### src/rtl/vga_balayage.sv
// -----------------------------------------------------------------------------
// vga_balayage : VGA raster generator (640x480@60 by default)
//
// Produces the hpos/vpos position bus consumed by the object renderers, takes
// back their combined colour, and presents colour, visible flag, sync pulses
// and a frame-start pulse to the board pins. Every pin output is registered
// one pixel after the hpos/vpos it describes, so all outputs refer to the same
// pixel in the same cycle.
//
// Configuration macro:
//   VGA_PIX_DIV2_EN  defined   -> pixel step on every other clk (50 MHz clk,
//                                 25 MHz pixel rate); outputs hold between
//                                 steps.
//                    undefined -> every clk is a pixel step.
//
// Ports:
//   clk          in   1   system clock
//   rst_n        in   1   synchronous reset, active low
//   couleur_in   in   5   renderer colour for the current hpos/vpos
//   hpos         out  11  current column, 0..H_TOTAL-1
//   vpos         out  11  current line,   0..V_TOTAL-1
//   hsync        out  1   horizontal sync, one pixel behind hpos
//   vsync        out  1   vertical sync, one pixel behind hpos
//   visible      out  1   pixel on couleur_out is in the visible area
//   couleur_out  out  5   registered colour, 0 outside the visible area
//   debut_trame  out  1   one-pixel pulse qualifying pixel (0,0) on outputs
// -----------------------------------------------------------------------------
module vga_balayage #(
   parameter int unsigned H_VISIBLE  = 640,
   parameter int unsigned H_FP       = 16,
   parameter int unsigned H_SYNC     = 96,
   parameter int unsigned H_BP       = 48,
   parameter int unsigned V_VISIBLE  = 480,
   parameter int unsigned V_FP       = 10,
   parameter int unsigned V_SYNC     = 2,
   parameter int unsigned V_BP       = 33,
   parameter logic        SYNC_ACTIF = 1'b0
) (
   input  logic        clk,
   input  logic        rst_n,
   input  logic [4:0]  couleur_in,
   output logic [10:0] hpos,
   output logic [10:0] vpos,
   output logic        hsync,
   output logic        vsync,
   output logic        visible,
   output logic [4:0]  couleur_out,
   output logic        debut_trame
);

   // Raster geometry, all reduced to 11-bit unsigned constants so every
   // comparison below is a plain 11-bit compare.
   localparam int unsigned H_TOTAL = H_VISIBLE + H_FP + H_SYNC + H_BP;
   localparam int unsigned V_TOTAL = V_VISIBLE + V_FP + V_SYNC + V_BP;

   localparam logic [10:0] H_LAST       = 11'(H_TOTAL - 1);
   localparam logic [10:0] V_LAST       = 11'(V_TOTAL - 1);
   localparam logic [10:0] H_VIS_END    = 11'(H_VISIBLE);
   localparam logic [10:0] V_VIS_END    = 11'(V_VISIBLE);
   localparam logic [10:0] H_SYNC_START = 11'(H_VISIBLE + H_FP);
   localparam logic [10:0] H_SYNC_END   = 11'(H_VISIBLE + H_FP + H_SYNC);
   localparam logic [10:0] V_SYNC_START = 11'(V_VISIBLE + V_FP);
   localparam logic [10:0] V_SYNC_END   = 11'(V_VISIBLE + V_FP + V_SYNC);

   // ---------------------------------------------------------------------------
   // Pixel enable
   // ---------------------------------------------------------------------------
   logic pix_en;

`ifdef VGA_PIX_DIV2_EN
   // Cleared by reset, so the first clk after release is idle and the second
   // one is the first pixel step.
   // NOTE: state registers use non-blocking assignments so every flop samples
   // the pre-edge values of the others, independent of statement order.
   always_ff @(posedge clk) begin
      if (!rst_n) begin
         pix_en <= 1'b0;
      end else begin
         pix_en <= ~pix_en;
      end
   end
`else
   assign pix_en = 1'b1;
`endif

   // ---------------------------------------------------------------------------
   // Position counters
   // ---------------------------------------------------------------------------
   logic h_fin;
   logic v_fin;

   assign h_fin = (hpos == H_LAST);
   assign v_fin = (vpos == V_LAST);

   always_ff @(posedge clk) begin
      if (!rst_n) begin
         hpos <= '0;
         vpos <= '0;
      end else if (pix_en) begin
         if (h_fin) begin
            hpos <= '0;
            // vpos only moves at the end of a line, which keeps the vertical
            // sync edges aligned on hpos=0 boundaries.
            vpos <= v_fin ? 11'd0 : vpos + 11'd1;
         end else begin
            hpos <= hpos + 11'd1;
         end
      end
   end

   // ---------------------------------------------------------------------------
   // Stage 1: decode of the current position
   // ---------------------------------------------------------------------------
   logic vis_c;
   logic hs_c;
   logic vs_c;
   logic ds_c;

   // NOTE: every signal written here gets a default first, so no path leaves
   // one unassigned and no latch can be inferred.
   always_comb begin
      vis_c = 1'b0;
      hs_c  = 1'b0;
      vs_c  = 1'b0;
      ds_c  = 1'b0;

      if ((hpos < H_VIS_END) && (vpos < V_VIS_END)) begin
         vis_c = 1'b1;
      end
      if ((hpos >= H_SYNC_START) && (hpos < H_SYNC_END)) begin
         hs_c = 1'b1;
      end
      if ((vpos >= V_SYNC_START) && (vpos < V_SYNC_END)) begin
         vs_c = 1'b1;
      end
      if ((hpos == 11'd0) && (vpos == 11'd0)) begin
         ds_c = 1'b1;
      end
   end

   // ---------------------------------------------------------------------------
   // Stage 2: pin registers, one pixel behind hpos/vpos
   // ---------------------------------------------------------------------------
   always_ff @(posedge clk) begin
      if (!rst_n) begin
         couleur_out <= '0;
         visible     <= 1'b0;
         hsync       <= ~SYNC_ACTIF;
         vsync       <= ~SYNC_ACTIF;
         debut_trame <= 1'b0;
      end else if (pix_en) begin
         // Renderer colour is only trusted inside the visible area; anything
         // it drives during blanking is dropped here.
         couleur_out <= vis_c ? couleur_in : 5'd0;
         visible     <= vis_c;
         hsync       <= hs_c ? SYNC_ACTIF : ~SYNC_ACTIF;
         vsync       <= vs_c ? SYNC_ACTIF : ~SYNC_ACTIF;
         debut_trame <= ds_c;
      end
   end

endmodule

### config.mk
export PLATFORM = asap7
export DESIGN_NAME = vga_balayage
export DESIGN_NICKNAME = d
export VERILOG_FILES = /design/src/rtl/vga_balayage.sv
export SDC_FILE = /design/constraint.sdc
export NUM_CORES = 1
export LEC_CHECK = 0
export BUFFER_PORTS_ARGS = -buffer_cell BUFx2_ASAP7_75t_R
export CORE_MARGIN = 1
export CORE_UTILIZATION = 46
export CORNER = WC
export CTS_CLUSTER_SIZE = 14
export DETAILED_ROUTE_END_ITERATION = 8
export PLACE_DENSITY_LB_ADDON = 0.2
export SYNTH_ARGS = -nofsm -noshare
export SYNTH_HDL_FRONTEND = slang
export SYNTH_SLANG_ARGS = --single-unit
export TNS_END_PERCENT = 100
### constraint.sdc
# times in ps, capacitances in fF
create_clock -name clk -period 470 [get_ports clk]
set_input_delay 70.5 -clock clk [delete_from_list [all_inputs] [get_ports clk]]
set_output_delay 70.5 -clock clk [all_outputs]
set_load 5 [all_outputs]
==> results.md, run 1 <==
Status:
- The flow ran to the end, and the final reports show no timing, DRC or antenna violations.

Power and ir drop:
- The maximum vdd drop is 898 uV.
- The sequential power share is 57.7%.
- The switching share of total power is 23.8%.
- Power spread over the standard cell area amounts to 4040 nW/um^2.
- The leakage power figure is 364 nW.
- After layout, the design draws a total of 109 uW.
- The internal cell power is 82.8 uW.
- For this design the total switching power over the nets is 26.0 uW.
- Combinational logic burns 9.6% of the power.
- Per report_power, the clock group accounts for about 33% of the total.

Critical path:
- The endpoint type of the worst setup path is a flip-flop.
- Data on the critical path is required at its endpoint by 523 ps.
- The critical path in this run is classified as flip-flop to flip-flop.
- In this run the worst path has a maximum fanout of 11.
- The number of cells on the worst reg-to-reg path is 5.
- STA classifies the critical path startpoint as a flip-flop.
- At the worst endpoint, the arrival time is just under 500 ps.

Flow run:
- The max capacitance violation total is 0.

Detailed routing:
- In the routed design, unresolved DRC markers number 0.
- The detailed router finished its first iteration with 20 violations.
- The detailed-routing iteration count for the pre-antenna-repair pass is 2.
- The routed wire length per instance is between 1.5 and 2 um.
- The number of vias after detailed routing is 1,709.
- The number of vias per cell after detailed routing is 6.15.
- The sum of routed wire length over all layers is 420 um.
- The residual antenna-violating net count after detailed routing is 0.

Die:
- The y dimension of the die is roughly 8.9 um.
- The horizontal die dimension is 8.93 um.
- The number of core rows is 25.
- In this run the count of I/O pins placed on the die edge is 38.
- The core region is 46.3 um^2.
- The die area is 79.8 um^2.
- For this configuration, the core starts out at a cell density of 47.7%.

Timing:
- The final count of hold timing violations is 0.
- The final-report max-slew violation count is 0.
- The setup total negative slack is 0 ps.
- The routed design could run at a clock period as short as 436 ps.
- The final-report setup violation count is 0.
- The transition at the pin with the smallest max-transition slack is 136 ps.
- Derived from the worst setup path, the maximum achievable clock frequency is 2.30 GHz.
- The final clock period utilization by the worst path is between 90% and 100%.
- The worst max-slew margin expressed relative to the limit is 57.6%.
- Between clock sinks in the finished design, the worst skew comes to 7.37 ps.
- Setup repair after global routing left no endpoint under its margin.

Yosys:
- Counting distinct cell types in the post-synthesis netlist gives 23.
- In this run, synthesis produced a sequential element count of 31.
- Summing every instance area after synthesis gives 22.1 um^2.
- When the netlist entered floorplanning its net count stood at 187.
- For this run, the number of Yosys warnings is 1.
- The synthesized area divided by synthesized cell count is 0.123 um^2.
- Synthesis handed over a netlist of 180 instances.
- For this run, the register share of the synthesized area comes to 40.9%.

Clock network:
- The clock latency on the worst-skew pair is 74 ps.
- The number of clock buffers added by TritonCTS is 5.
- Hold repair after CTS inserted 0 buffers.
- After clock tree synthesis, the repair step resized 0 gates.
- The H-tree was split into 2 levels.
- The number of setup buffers added after CTS is 0.
- The deepest clock path buffer count is 2.
- The clock transition at the register clock pins on the worst setup and hold paths after CTS is 43 ps.
- The root buffer cell chosen for the clock tree is BUFx2.
- Counting every sink on the clock net gives 31.
- TritonCTS built the clock tree.

GRT:
- The largest net degree at the start of global routing is 15.
- The M3 layer usage reported by global route is 13.8%.
- Global routing finished with a remaining overflow of 0.
- The via count of the first global-routing pass is 1,625.
- For this run, the total global-route usage over all layers was measured as 6.83%.
- For this run, global-route usage on M4 was measured as 3.41%.
- The wire length of the first global-routing pass is 692 um.
- The most used routing layer is M2.
- Global routing used 14.0% of the available M2 tracks.

Cells and area:
- The share of the core filled with cells in the final layout is 58.4%.
- Relative to the synthesized area, the layout overhead comes to 22.2%.
- The antenna diode count is 0.
- The commonest non-fill, non-tap cell in the layout is BUFx2.
- Cells with a size suffix above 1 make up 36.0% of the layout.
- The final net count is 234.
- The library cells used most frequently in the layout, excluding fill and tap cells, are 60 x BUFx2, 32 x INVx1, 31 x DFFHQNx1.

Place:
- The congestion estimate from routability-driven global placement came to 0.503.
- The HPWL reported at the end of detailed placement is 340 um.
- The count of buffers inserted at the top-level ports is 37.

Worst hold path:
- The cell count of the worst hold path is 2.
- The worst hold-check path type is primary input to flip-flop.
-- power by group through the flow --
stage / logic, mW / registers [mW] / clock network (mW)
floorplan: 0.00717 / 0.0657 / 0
global placement: 0.0104 / 0.0654 / 0
CTS: 0.0105 / 0.0629 / 0.0367
finish: 0.0104 / 0.0629 / 0.0358
detailed placement: 0.0105 / 0.0655 / 0
global route: 0.0109 / 0.0630 / 0.0379
-- state kept, by name (all words and copies together), names as in the netlist --
| signal | cells |
|---|---|
| hpos | 11 |
| vpos | 11 |
| couleur_out | 5 |
| debut_trame | 1 |
| hsync | 1 |
| visible | 1 |
| vsync | 1 |
-- cell usage after synthesis --
cell type	number	area, um^2
XOR2x2	1	0.160
OA31x2	1	0.219
NOR3x1	2	0.321
AO21x1	3	0.262
BUFx2	13	0.948
OR3x1	15	1.31
AND3x1	17	1.49
AND2x2	6	0.525
NAND3x1	2	0.321
NAND2x1	9	0.787
DFFHQNx1	31	9.04
XNOR2x2	3	0.481
AND5x1	2	0.233
AND3x2	1	0.102
OAI21x1	10	1.17
AND4x1	8	0.816
NOR2x1	2	0.175
OR4x1	5	0.510
OR5x1	6	0.700
AOI21x1	2	0.233
BUFx6f	2	0.292
OR2x2	7	0.612
INVx1	32	1.40
-- routing by layer --
metal	wire length [um]	up-vias
M4	43	23
M7	0	-
M5	14	0
M3	203	88
M2	159	908
M1	-	690
M6	0	0
-- logic make-up after synthesis --
family | after synthesis | synth area share, %
flip-flops | 31 | 40.9
buffers and inverters | 47 | 11.9
AO/OA/AOI/OAI | 16 | 8.51
XOR/XNOR | 4 | 2.90
AND/OR/NAND/NOR | 82 | 35.8
-- layout make-up --
| class | instances | area, um^2 |
|---|---|---|
| sequential | 31 | 9.04 |
| clock buffer | 8 | 0.671 |
| timing repair buffer | 55 | 4.02 |
| inverter | 32 | 1.40 |
| multi-input combinational | 102 | 10.4 |
| fill | 257 | 19.3 |
| tap | 50 | 1.46 |
-- final timing paths --
| kind | to | startpoint | slack [ps] |
|---|---|---|---|
| setup reg to reg | vpos[5] | hpos[2] | 34 |
| setup / recovery | vpos[5] | hpos[2] | 34 |
| hold / removal | couleur_out[1] | couleur_in[1] | 23 |
| hold reg to reg | visible | hpos[10] | 105 |
-- through the flow --
| step | hold slack (ps) | setup slack (ps) | instances | area [um^2] |
|---|---|---|---|---|
| global route | 17.1 | 23.8 | 278 | 27.0 |
| detailed placement | 108 | 40.8 | 270 | 26.3 |
| finish | 23.3 | 34.4 | 278 | 27.0 |
| global placement | 107 | 49.2 | 270 | 26.3 |
| CTS | 20.4 | 34.4 | 278 | 27.0 |
| floorplan | 81.4 | 44.8 | 180 | 22.1 |
-- critical path: stages, from the launching register on --
cell      delay, ps
DFFHQNx1         99
OR5x1            81
OR4x1           107
BUFx2            65
OAI21x1          22
AND3x1           40
Power figures use the tool's default switching activity.
==> run 2, diff against run 1 <==
Settings changed: CELL_PAD_IN_SITES_DETAIL_PLACEMENT from default to 0, CELL_PAD_IN_SITES_GLOBAL_PLACEMENT from default to 2, CORE_UTILIZATION 46 to 34.
==> run 2 against run 1 <==
Against the previous run:
- maximum frequency rose by 1.4%
- sequential share of layout area down 0.27 points
- wire length up 6.9%
- worst setup slack improved by 6.1 ps
- cell count up 2.9%
- combinational power barely moved
- sequential cell count unchanged
- via count fell by 2.7%
- hold slack worse by 1.1 ps
- critical path type unchanged
- count of clock-buffer cells in the layout did not move
- die area up 27%
- sequential power about the same
==> results.md, run 2 (synthesis gave the netlist of run 1 again) <==
GRT:
- For this run, global-route usage on M2 was measured as 12.6%.
- The overall overflow remaining after global route is 0.
- Global routing used 5.80% of the available tracks.
- The via count of the first global-routing pass came to 1,642.
- In the global route stage, M4 resource usage came out at between 2 and 3%.
- Entering global routing, the biggest net connects 12 pins.
- In the global route stage, M3 resource usage came out at 11.1%.
- The first global-routing pass estimated around 750 um of wire.
- In this run the most used layer during global routing was M2.

Cells and area:
- 0 antenna diodes ended up in the layout.
- The post-route netlist has 36.0% of its cells at a drive strength greater than 1.
- Compared with the post-synthesis result, the final layout area differs by 23.2%.
- In the layout the commonest cells are 61 x BUFx2, 32 x INVx1, 31 x DFFHQNx1.
- In the final layout, the registers with the most flip-flops are hpos: 11 flops, vpos: 11 flops, couleur_out: 5 flops.
- The commonest non-fill, non-tap cell in the layout is BUFx2.
- The non-filler instance count after layout is ~290.
- The area of all placed cells without fillers is 27.2 um^2.
- For this run, the post-layout net count is approximately 230.

Clock network:
- The CTS tree is done.
- Counting the buffers created by CTS gives 5.
- The total clock sinks is 31.
- The clock passes through at most 2 buffers.
- The maximum level of the CTS H-tree is 2.
- The total of cells resized after clock tree synthesis is 0.
- The cell sitting at the root of the clock tree is a BUFx2.
- The clock latency on the worst-skew pair is 74 ps.
- The post-CTS setup repair buffer count is 0.
- After clock tree synthesis, the clock-pin slew on the worst setup and hold paths is around 46 ps.
- The number of hold buffers added after cts is 0.

Detailed routing:
- After detailed routing, the average wire length per cell comes to 1.57 um.
- After the first detailed-routing iteration, the DRC count stood at 14.
- Summing over every cut layer, the via total after detailed routing is ~1,700.
- The routed design uses 207 um of M3 wire.
- Summed over all nets, wire length on M4 after detailed routing comes to 40 um.
- The post-route M2 wirelength is 184 um.
- For this run, design rule violations remaining after detail routing come to 0.
- The routed design has 449 um of wire.
- After detailed routing, the number of vias per cell comes to 5.81.
- The detailed-routing iteration count for the pre-antenna-repair pass is 2.
- In this run the remaining antenna-violating nets after routing total 0.

Place:
- The HPWL after detailed placement is between 300 and 400 um.
- The placed instances occupy a cell area of 26.6 um^2.
- Routability-driven placement finished with a final weighted congestion of roughly 0.53.
- The count of buffers inserted at the top-level ports is 37.
- The worst setup slack after placement is 49.0 ps.
- The total instance count after detailed placement is 278.

Power and ir drop:
- The combinational power share is 9.4%.
- Dividing total power by cell area gives a power density of 4020 nW/um^2.
- Internal power comes to 82.8 uW.
- The switching share of total power is 24.1%.
- The clock network accounts for between 30% and 40% of the total power.
- The net switching component of the power is 26.4 uW.
- The leakage power figure is roughly 360 nW.
- The sequential power share is 57.5%.
- The maximum vdd drop is 1040 uV.

Timing:
- The worst pin sits at a relative slew slack of 65.8%.
- After layout, the worst setup slack is a little over 40 ps.
- In the final timing run, aggregate negative setup slack is 0 ps.
- The final-report setup violation count is 0.
- Setup repair after global routing left no endpoint under its margin.
- For the pin with the worst max-slew slack, the measured transition is 109 ps.
- After layout, the worst path uses 91.4% of the clock period.
- Hold timing on the final database bottoms out at a slack of 22.2 ps.
- The final count of hold timing violations came to 0.
- The routed design could run at a clock period as short as 430 ps.
- The final-report max-slew violation count is 0.
- The setup clock skew after layout is 6.74 ps.
- Timing would allow up to about 2.3 GHz.

Worst hold path:
- The cell count of the worst hold path is 2.
- The startpoint identified for the worst hold timing path is couleur_in[3].
- The tightest min-delay check is of the primary input to flip-flop type.
- The path with the worst hold slack has its endpoint at couleur_out[3].

Die:
- The y dimension of the die is 10.1 um.
- The die covers between 100 and 150 um^2.
- The number of core rows is 29.
- In this run the horizontal extent of the chip is 10.1 um.
- After floorplanning, the core was sized to cover 62.6 um^2.
- The I/O pin total is 38.
- The effective utilization at floorplan is 35.3%.

Critical path:
- Walking the worst path, the cells encountered are OR5x1, OR4x1, BUFx2, OAI21x1, AND3x1.
- The worst setup path is captured at a flip-flop.
- The register-to-register path setup slack is between 40 and 50 ps.
- The largest incremental delay on the critical path is 101 ps.
- The cell type of the slowest stage on the worst timing path is DFFHQNx1.
- The endpoint identified for the worst register-to-register timing path is vpos[6].
- The worst-case reg-to-reg path depth is 5.
- STA classifies the critical path startpoint as a flip-flop.
- The critical-path maximum fanout is 9.
- The worst setup path is of the flip-flop to flip-flop kind.
- The arrival time of data at the critical path endpoint is 481 ps.
- The startpoint identified for the worst register-to-register timing path is hpos[2].
- The required time of the critical path is about 520 ps.

Flow run:
- The tool flagged a number of max-cap violations equal to 0.

Status:
- The flow ran to the end, and the final reports show no timing, DRC or antenna violations.
run 2: cell count changes in the layout (fill, tap and decap cells not counted):
cell / before / now
BUFx2: 60 / 61
BUFx3: 1 / 0
run 2: final cells by class:
| cell class | count | area (um^2) |
|---|---|---|
| clock buffer | 8 | 0.671 |
| fill | 348 | 35.3 |
| inverter | 32 | 1.40 |
| multi-input combinational | 102 | 10.4 |
| sequential | 31 | 9.04 |
| tap | 58 | 1.69 |
| timing repair buffer | 55 | 4.01 |
run 2: worst max-delay path by stage:
| stage | startpoint | to | slack [ps] | cells past startpoint |
|---|---|---|---|---|
| after floorplan | hpos[4] | vpos[8] | 45 | 6 |
| after detailed placement | hpos[2] | vpos[6] | 49 | 5 |
| after CTS | hpos[2] | vpos[6] | 39 | 5 |
| final | hpos[2] | vpos[6] | 40 | 5 |
| after global routing | hpos[2] | vpos[6] | 29 | 5 |
| after global placement | hpos[2] | vpos[6] | 55 | 5 |
run 2: metrics by stage:
stage | util [%] | power (mW)
2_1_floorplan | - | 0.0729
4_1_cts | 43.5 | 0.110
6_report | 43.5 | 0.109
3_5_place_dp | 42.5 | 0.0759
3_3_place_gp | 42.5 | 0.0759
5_1_grt | 43.5 | 0.113
run 2: worst max-delay path: cells and delay by family (launching register included):
kind	cells	cell delay, ps
compound gates	1	24
buf+inv	1	65
flops	1	101
simple gates	3	215
run 2: power groups by stage:
stage	clock network, mW	registers, mW	logic, mW
floorplan	0	0.0657	0.00717
global placement	0	0.0655	0.0104
detailed placement	0	0.0654	0.0105
CTS	0.0368	0.0629	0.0105
global route	0.0389	0.0629	0.0108
finish	0.0363	0.0629	0.0103
run 2: layer usage:
layer  share of wire, %  up-vias
M4                  8.9       21
M7                    0        -
M1                    -      690
M6                    0        0
M2                   41      878
M5                  3.8        0
M3                   46       74
==> run 3, diff against run 2 <==
Settings changed: CORE_UTILIZATION 34 to 36, SLEW_MARGIN from default to 0.
Clock period 470 ps to 530 ps, I/O delays scaled along.
==> run 3 against run 2 <==
Against the previous run:
- sequential share of layout area is 0.89 points higher
- register-to-register slack better by 32 ps
- highest routed layer unchanged
- via count down 3.4%
- first-iteration DRC count is 86% higher
- cell count down 4.2%
- critical path depth unchanged
- wire length decreased by 2.4%
- clock skew hardly changed
- power is 12% lower
- clock power decreased by 11%
- combinational power is 18% lower
==> results.md, run 3 (synthesis gave the netlist of run 1 again) <==
Status:
- The run finished with clean final reports.

Cells and area:
- The number of filler instances in the final layout is 333.
- 0 antenna diodes ended up in the layout.
- Cells fill 45.1% of the core in the end.
- In the layout the commonest cells are 50 x BUFx2, 32 x INVx1, 31 x DFFHQNx1.
- The largest registers in the layout are hpos: 11 flops, vpos: 11 flops, couleur_out: 5 flops.
- The share of layout cells above drive strength 1 is 33.0%.
- The synthesis-to-layout area growth is 20.0%.
- The non-filler instance count after layout is 274.
- Leaving out fill and tap cells, the most frequent cell in the layout is BUFx2.
- The final net count is 224.
- Summing all multi-input logic gate instances after layout gives about 10 um^2.
- The register area is 9.04 um^2.

GRT:
- The first global-routing pass estimated 714 um of wire.
- Global routing consumed, over all layers together, 5.75% of the routing resources.
- The via count of the first global-routing pass was 1,525.
- After global routing the overflow that remains totals 0.
- Entering global routing, the biggest net connects 21 pins.

Detailed routing:
- The first detailed-routing pass ran for 4 iterations.
- The number of design-rule violations left by the first detailed-router iteration is 26.
- In the routed layout, each cell is associated on average with a via count of between 5 and 6.
- The post-route M2 wirelength is 173 um.
- Dividing the detail-routed wire length by the instance count gives 1.60 um.
- Detailed routing placed a total of 202 um of wire on M3.
- The number of vias after detailed routing is 1,606.
- The final layout contains routed wiring with a total length of 438 um.
- In this run the remaining antenna-violating nets after routing total 0.
- Detailed routing placed a total of approximately 39 um of wire on M4.
- The count of unresolved DRC violations after routing is 0.

Clock network:
- The total of cells resized after clock tree synthesis is 0.
- The number of hold buffers added after cts is 0.
- The maximum level of the CTS H-tree is 2.
- For the worst-skew pair, the clock arrives at the later sink with an insertion delay of 75 ps.
- The deepest clock path buffer count is 2.
- Clock-pin slew was measured on the worst setup and hold paths at 46 ps.
- TritonCTS built the clock tree.
- The CTS root buffer is BUFx2.
- The total CTS buffers is 5.
- In this run the post-CTS setup repair buffer count came out at 0.
- Counting every sink on the clock net gives 31.

Critical path:
- The type of the worst setup path is flip-flop to flip-flop.
- The arrival time of data at the critical path endpoint is 508 ps.
- At the worst endpoint, the required time is between 500 and 600 ps.
- The sort of element at the start of the critical path is a flip-flop.
- The worst setup path is captured at a flip-flop.
- The critical-path maximum fanout is 9.

Die:
- After floorplanning, the core was divided into 28 placement rows.
- The core area is 58.8 um^2.
- For this configuration, the core starts out at a cell density of 37.6%.
- Pin placement for this block handled 38 I/O pins.
- In this run the horizontal extent of the chip is 9.84 um.
- The die area is 96.7 um^2.
- The y dimension of the die is 9.84 um.

Timing:
- The final-report setup violation count is 0.
- Timing would allow up to approximately 2.2 GHz.
- The worst max-slew margin expressed relative to the limit is 60.3%.
- Setup repair after global routing left no endpoint under its margin.
- The clock period minus worst slack is 457 ps.
- The final count of hold timing violations is 0.
- The final-report max-slew violation count is 0.
- Summed over all failing endpoints, the final setup total negative slack is 0 ps.
- The setup clock skew after layout is 6.79 ps.
- The final critical path takes up between 80 and 90% of the cycle.
- At the pin with the least slew margin, the transition time is between 100 and 150 ps.

Worst hold path:
- The worst hold-check path type is primary input to flip-flop.

Power and ir drop:
- The leakage power figure is 352 nW.
- The maximum vdd drop is a little over 700 uV.
- The power per cell area is 3650 nW/um^2.
- After layout, the design draws a total of just under 100 uW.

Place:
- During placement, the flow inserted port buffers numbering 37.
- The weighted congestion at the end of routability-driven global placement is 0.507.
- The HPWL after detailed placement is 338 um.
- The total instance count after detailed placement is 266.

Flow run:
- The max capacitance violation total is 0.
==> run 3: final timing paths <==
| kind | startpoint | slack (ps) | endpoint | cells past startpoint |
|---|---|---|---|---|
| worst min register to register | hpos[10] | 105 | visible | 1 |
| worst max-delay path | hpos[4] | 73 | vpos[8] | 5 |
| worst max register to register | hpos[4] | 73 | vpos[8] | 5 |
| worst min-delay path | couleur_in[3] | 30 | couleur_out[3] | 2 |
==> run 3: layout make-up <==
class                      count  share of cell area (%)
multi-input combinational    102                    39.3
tap                           56                    6.16
timing repair buffer          45                    12.6
clock buffer                   8                    2.53
sequential                    31                    34.1
inverter                      32                    5.28
==> run 3: metrics by stage <==
step | setup slack, ps | hold slack, ps | cell area (um^2)
floorplan | 105 | 90.4 | 22.1
global placement | 87.8 | 104 | 25.9
detailed placement | 84.8 | 107 | 25.9
CTS | 74.4 | 28.0 | 26.5
global route | 58.3 | 23.2 | 26.5
finish | 72.8 | 29.6 | 26.5
==> run 3: critical path: stages (launching register included) <==
cell      delay (ps)
DFFHQNx1         108
OR5x1             87
OR4x1            105
BUFx2             61
OR3x1             51
AOI21x1           19
==> run 3: per-layer routing <==
layer | GRT usage (%) | part of all wire, % | vias to the layer above
M4 | 2.70 | 8.9 | 28
M7 | 0 | 0 | -
M3 | 11.1 | 46 | 93
M1 | - | - | 670
M2 | 12.1 | 39 | 815
M6 | 0 | 0 | 0
M5 | 2.17 | 5.0 | 0
==> run 3: where the power goes <==
part | switching (mW) | total [mW] | internal [mW]
Combinational | 0.00460 | 0.00843 | 0.00357
Clock | 0.0181 | 0.0324 | 0.0143
Sequential | 0.000793 | 0.0561 | 0.0552
